$ cat src/rtl/dmem_arbiter.sv
// Two-port round-robin arbiter in front of the single-ported data memory (optional macro: DMEM_ARB_FIXED_PRIO_EN).
// Latency: request sampled at edge E -> gnt in cycle E+1 -> done (with rdata) in cycle E+2.
// Backpressure: requesters hold reqN with their command until gntN; one access per 2 cycles.
module dmem_arbiter #(
    parameter int DATA_WIDTH = 8,
    parameter int ADDR_BITS  = 5
) (
    input  logic                  clk,
    input  logic                  rst,
    input  logic                  req0,
    input  logic                  req1,
    input  logic                  we0,
    input  logic                  we1,
    input  logic [ADDR_BITS-1:0]  addr0,
    input  logic [ADDR_BITS-1:0]  addr1,
    input  logic [DATA_WIDTH-1:0] wdata0,
    input  logic [DATA_WIDTH-1:0] wdata1,
    output logic                  gnt0,
    output logic                  gnt1,
    output logic                  done0,
    output logic                  done1,
    output logic [DATA_WIDTH-1:0] rdata,
    output logic [ADDR_BITS-1:0]  mem_addr,
    output logic [DATA_WIDTH-1:0] mem_data_in,
    output logic                  mem_wen,
    input  logic [DATA_WIDTH-1:0] mem_data_out
);

    typedef enum logic [1:0] {
        S_IDLE  = 2'd0,
        S_ISSUE = 2'd1,
        S_RESP  = 2'd2
    } state_t;

    state_t                r_state;
    logic                  r_last;
    logic                  r_gnt0;
    logic                  r_gnt1;
    logic                  r_done0;
    logic                  r_done1;
    logic [ADDR_BITS-1:0]  r_mem_addr;
    logic [DATA_WIDTH-1:0] r_mem_data_in;
    logic                  r_mem_wen;

    logic                  w_any;
    logic                  w_win1;

    assign w_any = req0 | req1;

`ifdef DMEM_ARB_FIXED_PRIO_EN
    assign w_win1 = req1 & ~req0;
`else
    // On a tie the requester that was not served last wins.
    assign w_win1 = req1 & (~req0 | ~r_last);
`endif

    always_ff @(posedge clk or negedge rst) begin
        if (!rst) begin
            r_state       <= S_IDLE;
            r_last        <= 1'b1;
            r_gnt0        <= 1'b0;
            r_gnt1        <= 1'b0;
            r_done0       <= 1'b0;
            r_done1       <= 1'b0;
            r_mem_addr    <= '0;
            r_mem_data_in <= '0;
            r_mem_wen     <= 1'b0;
        end else begin
            case (r_state)
                S_IDLE, S_RESP: begin
                    r_done0 <= 1'b0;
                    r_done1 <= 1'b0;
                    if (w_any) begin
                        r_state       <= S_ISSUE;
                        r_mem_addr    <= w_win1 ? addr1  : addr0;
                        r_mem_data_in <= w_win1 ? wdata1 : wdata0;
                        r_mem_wen     <= w_win1 ? we1    : we0;
                        r_gnt0        <= ~w_win1;
                        r_gnt1        <= w_win1;
                        r_last        <= w_win1;
                    end else begin
                        r_state   <= S_IDLE;
                        r_gnt0    <= 1'b0;
                        r_gnt1    <= 1'b0;
                        r_mem_wen <= 1'b0;
                    end
                end
                S_ISSUE: begin
                    // r_last holds the requester granted on entry to ISSUE.
                    r_state   <= S_RESP;
                    r_gnt0    <= 1'b0;
                    r_gnt1    <= 1'b0;
                    r_mem_wen <= 1'b0;
                    r_done0   <= ~r_last;
                    r_done1   <= r_last;
                end
                default: begin
                    r_state       <= S_IDLE;
                    r_last        <= 1'b1;
                    r_gnt0        <= 1'b0;
                    r_gnt1        <= 1'b0;
                    r_done0       <= 1'b0;
                    r_done1       <= 1'b0;
                    r_mem_addr    <= '0;
                    r_mem_data_in <= '0;
                    r_mem_wen     <= 1'b0;
                end
            endcase
        end
    end

    assign gnt0        = r_gnt0;
    assign gnt1        = r_gnt1;
    assign done0       = r_done0;
    assign done1       = r_done1;
    assign mem_addr    = r_mem_addr;
    assign mem_data_in = r_mem_data_in;
    assign mem_wen     = r_mem_wen;
    assign rdata       = mem_data_out;

endmodule

$ cat config.mk
export PLATFORM = asap7
export DESIGN_NAME = dmem_arbiter
export DESIGN_NICKNAME = d
export VERILOG_FILES = /design/src/rtl/dmem_arbiter.sv
export SDC_FILE = /design/constraint.sdc
export NUM_CORES = 1
export LEC_CHECK = 0
export BUFFER_PORTS_ARGS = -buffer_cell BUFx2_ASAP7_75t_R
export CAP_MARGIN = 20
export CORE_UTILIZATION = 35
export CORNER = BC
export CTS_CLUSTER_SIZE = 12
export DETAILED_ROUTE_END_ITERATION = 12
export PLACE_DENSITY = 0.64
export SLEW_MARGIN = 30
export SYNTH_ARGS = -nofsm -noshare
export SYNTH_HDL_FRONTEND = slang
export SYNTH_SLANG_ARGS = --single-unit
$ cat constraint.sdc
# times in ps, capacitances in fF
create_clock -name clk -period 140 [get_ports clk]
set_input_delay 21 -clock clk [delete_from_list [all_inputs] [get_ports clk]]
set_output_delay 21 -clock clk [all_outputs]
set_load 1 [all_outputs]
==> results.yml <==
status:
  status: "finished with violations"
  violations: "setup timing"
placement:
  dp_hpwl_um: 291
  placed_area_um2: 21.6
  portBuffers: 49
  place_ws_ps: -9.96
  place.gp.congestion: 0.488
layout:
  drive_above_1_share_pct: 56.5
  nNetsFinal: 232
  num_antenna_cells: 0
  finish.instance_area_um2: 23.2
  area_delta_synth_final_pct: 45.5
  fillers: 248
yosys:
  syn_area_um2: 15.9
  syn_area_per_cell_um2: 0.148
  synth_top_area_share_pct: 50.0
  yosys_warnings: 1
  ys_types: 19
  synth_largest_area_cell: "DFFASRHQNx1"
  synthCells: 108
  yosysSeqAreaShare_pct: 50.0
  ys_ff_latch: 21
  yosys-top-cells-area: "DFFASRHQNx1 50%, AO22x1 6.6%, OA21x2 5.8%, AND2x2 5.5%, AO222x2 5.5%"
clocking:
  root_buffer: "BUFx2"
  clk_latency_ps: 35
  numCtsBuffers: 3
  cts_max_level: 1
  clkSinkCount: 21
  clk_pin_slew_ps: 27
  clockBufferDepth: 2
  cts_tree: "built"
drt:
  drt_iter0_drc: 18
  avgRoutedWirePerCell_um: 1.52
  dr.pass1.iters: 2
  wirelength_um: 363
  wl_m2_um: 112
  wl_m3_um: 171
  routed_via_density: 5.53
  ant_nets: 0
  num_vias: 1321
  drc: 0
  m4_length_um: 31
worst_hold_path:
  hold_path_class: "input pin to flip-flop"
  min_to: "mem_data_in[7]"
  hp-start: "wdata1[7]"
  whs_path_depth: 2
floorplanning:
  rows: 24
  fp.dieH_um: 8.75
  start_util_pct: 36.7
  io_pins: 66
  fp.coreArea_um2: 43.4
  die-width_um: 8.75
  die_area_um2: 76.5
setup_path:
  ff2ff_setup_slack_ps: -9
  crit_type: "flip-flop to flip-flop"
  r2r_start: "r_state[0]"
  rr_worst_depth: 6
  r2r-end: "mem_data_in[0]"
  crit_arrival_ps: 174
  cp-end-kind: "flip-flop"
  cp-start-kind: "flip-flop"
  cp_max_fo: 6
  crit_required_ps: 165
global_route:
  grt_pass1_vias: 1314
  grt_pass1_wl_um: 593
  grt_max_degree: 22
  gr-total-overflow: 0
  grt_util_all_layers_pct: 6.13
power_and_ir_drop:
  total_power_mw: 0.686
  power.leakage_nw: 10.7
  power.density_nw_per_um2: 29600
  irDropWorstVdd_uv: 6030
timing:
  rsz0062_at_grt: "true"
  skew_ps: 2.85
  hold_violations: 0
  drv_slew: 0
  min_period_over_period_pct: 107
  period_needed_ps: 149
  finalSetupViolCount: 14
  tightestPinTransition_ps: 73.3
  tns_ps: -103
  max_slew_margin_pct: 77.1
  setup_ws_ps: -9.30
  holdWs_ps: 1.84
  max_freq_mhz: 6700
run:
  cap_violations: 0
==> cells in the mapped netlist, drive strengths merged <==
library cell / number
AND2: 10
AND3: 1
AO21: 9
AO22: 8
AO222: 5
AOI21: 2
BUF: 14
DFFASRHQN: 21
INV: 21
NAND2: 2
NOR2: 1
OA21: 9
OA211: 2
OAI21: 1
OR3: 1
TIEHI: 1
==> metal layers <==
metal / part of all wire (%) / up-vias / global-route usage (%)
M7: 0 / - / 0
M1: - / 496 / -
M4: 8.5 / 56 / 1.50
M5: 13 / 0 / 5.27
M3: 47 / 102 / 12.3
M2: 31 / 667 / 11.1
M6: 0 / 0 / 0
==> how the worst max path moves through the flow <==
stage	start	endpoint	slack [ps]	cells after the start
floorplan	r_state[0]	mem_addr[4]	-16	6
global route	r_state[0]	mem_addr[2]	-15	6
global placement	r_state[0]	mem_data_in[2]	-6	4
detailed placement	r_state[0]	mem_data_in[2]	-10	4
finish	r_state[0]	mem_data_in[0]	-9	6
CTS	r_state[0]	mem_data_in[0]	-13	6
==> layout by cell type (no fill, tap or decap) <==
cell type    netlist  final
OA21x2             9      9
AOI21x1            2      2
TIEHIx1            1     21
AO21x1             9      9
AO222x2            5      5
AND2x2            10      9
INVx4              1      1
AND3x1             1      1
BUFx6f             4      3
BUFx2             10     62
BUFx3              0     10
BUFx12             0      1
OA211x2            2      2
INVx2              1      1
OR3x2              0      1
INVx1             19     19
DFFASRHQNx1       21     21
NAND2x2            2      3
AO22x1             8      8
OAI21x1            1      1
AND2x4             0      1
NOR2x1             1      1
==> cell type report <==
class                      instances  area, um2  share of cell area [%]
multi-input combinational         52       5.86                    25.3
tie                               21      0.919                    3.96
timing repair buffer              72       5.61                    24.2
sequential                        21       7.96                    34.3
inverter                          21      0.977                    4.21
tap                               48       1.40                    6.04
clock buffer                       4      0.452                    1.95
==> sequential cells by signal (all words and copies together) (netlist names) <==
name and flops:
r_state 2, done1 1, r_last 1, mem_data_in 8
mem_wen 1, done0 1, gnt0 1, mem_addr 5
gnt1 1
==> power breakdown <==
part	switching [mW]	leakage [nW]	internal [mW]
Clock	0.0700	0.359	0.0775
Sequential	0.0174	2.39	0.243
Combinational	0.121	7.92	0.157
Total	0.208	10.7	0.478
==> per-stage QoR <==
stage	util [%]	std cells
floorplan	-	128
global placement	49.8	222
detailed placement	49.8	222
CTS	51.7	230
global route	53.4	239
finish	53.4	239
==> repair_timing <==
action | in CTS | in global routing
hold buffers | 2 | 8
pin swaps | 4 | 1
setup endpoints to repair | 14 | 15
setup buffers | 1 | 1
endpoints found under the hold margin | 21 | 6
gates cloned | 1 | 0
resized for setup | 2 | 1
==> worst max-delay path, cell delays in order, from the launching register on <==
cell and delay (ps):
DFFASRHQNx1 55, INVx4 7, BUFx6f 13, NAND2x2 16, BUFx6f 18, AO21x1 13
OA21x2 16
==> kinds of logic (layout without fill, tap and decap cells) <==
logic type	after synthesis	in the layout	share of synthesized area, %
buf+inv	35	97	14.4
compound gates	36	36	26.4
flops	21	21	50.0
simple gates	15	16	8.97
other cells	1	21	0.274
(Power assumes the default switching activity.)
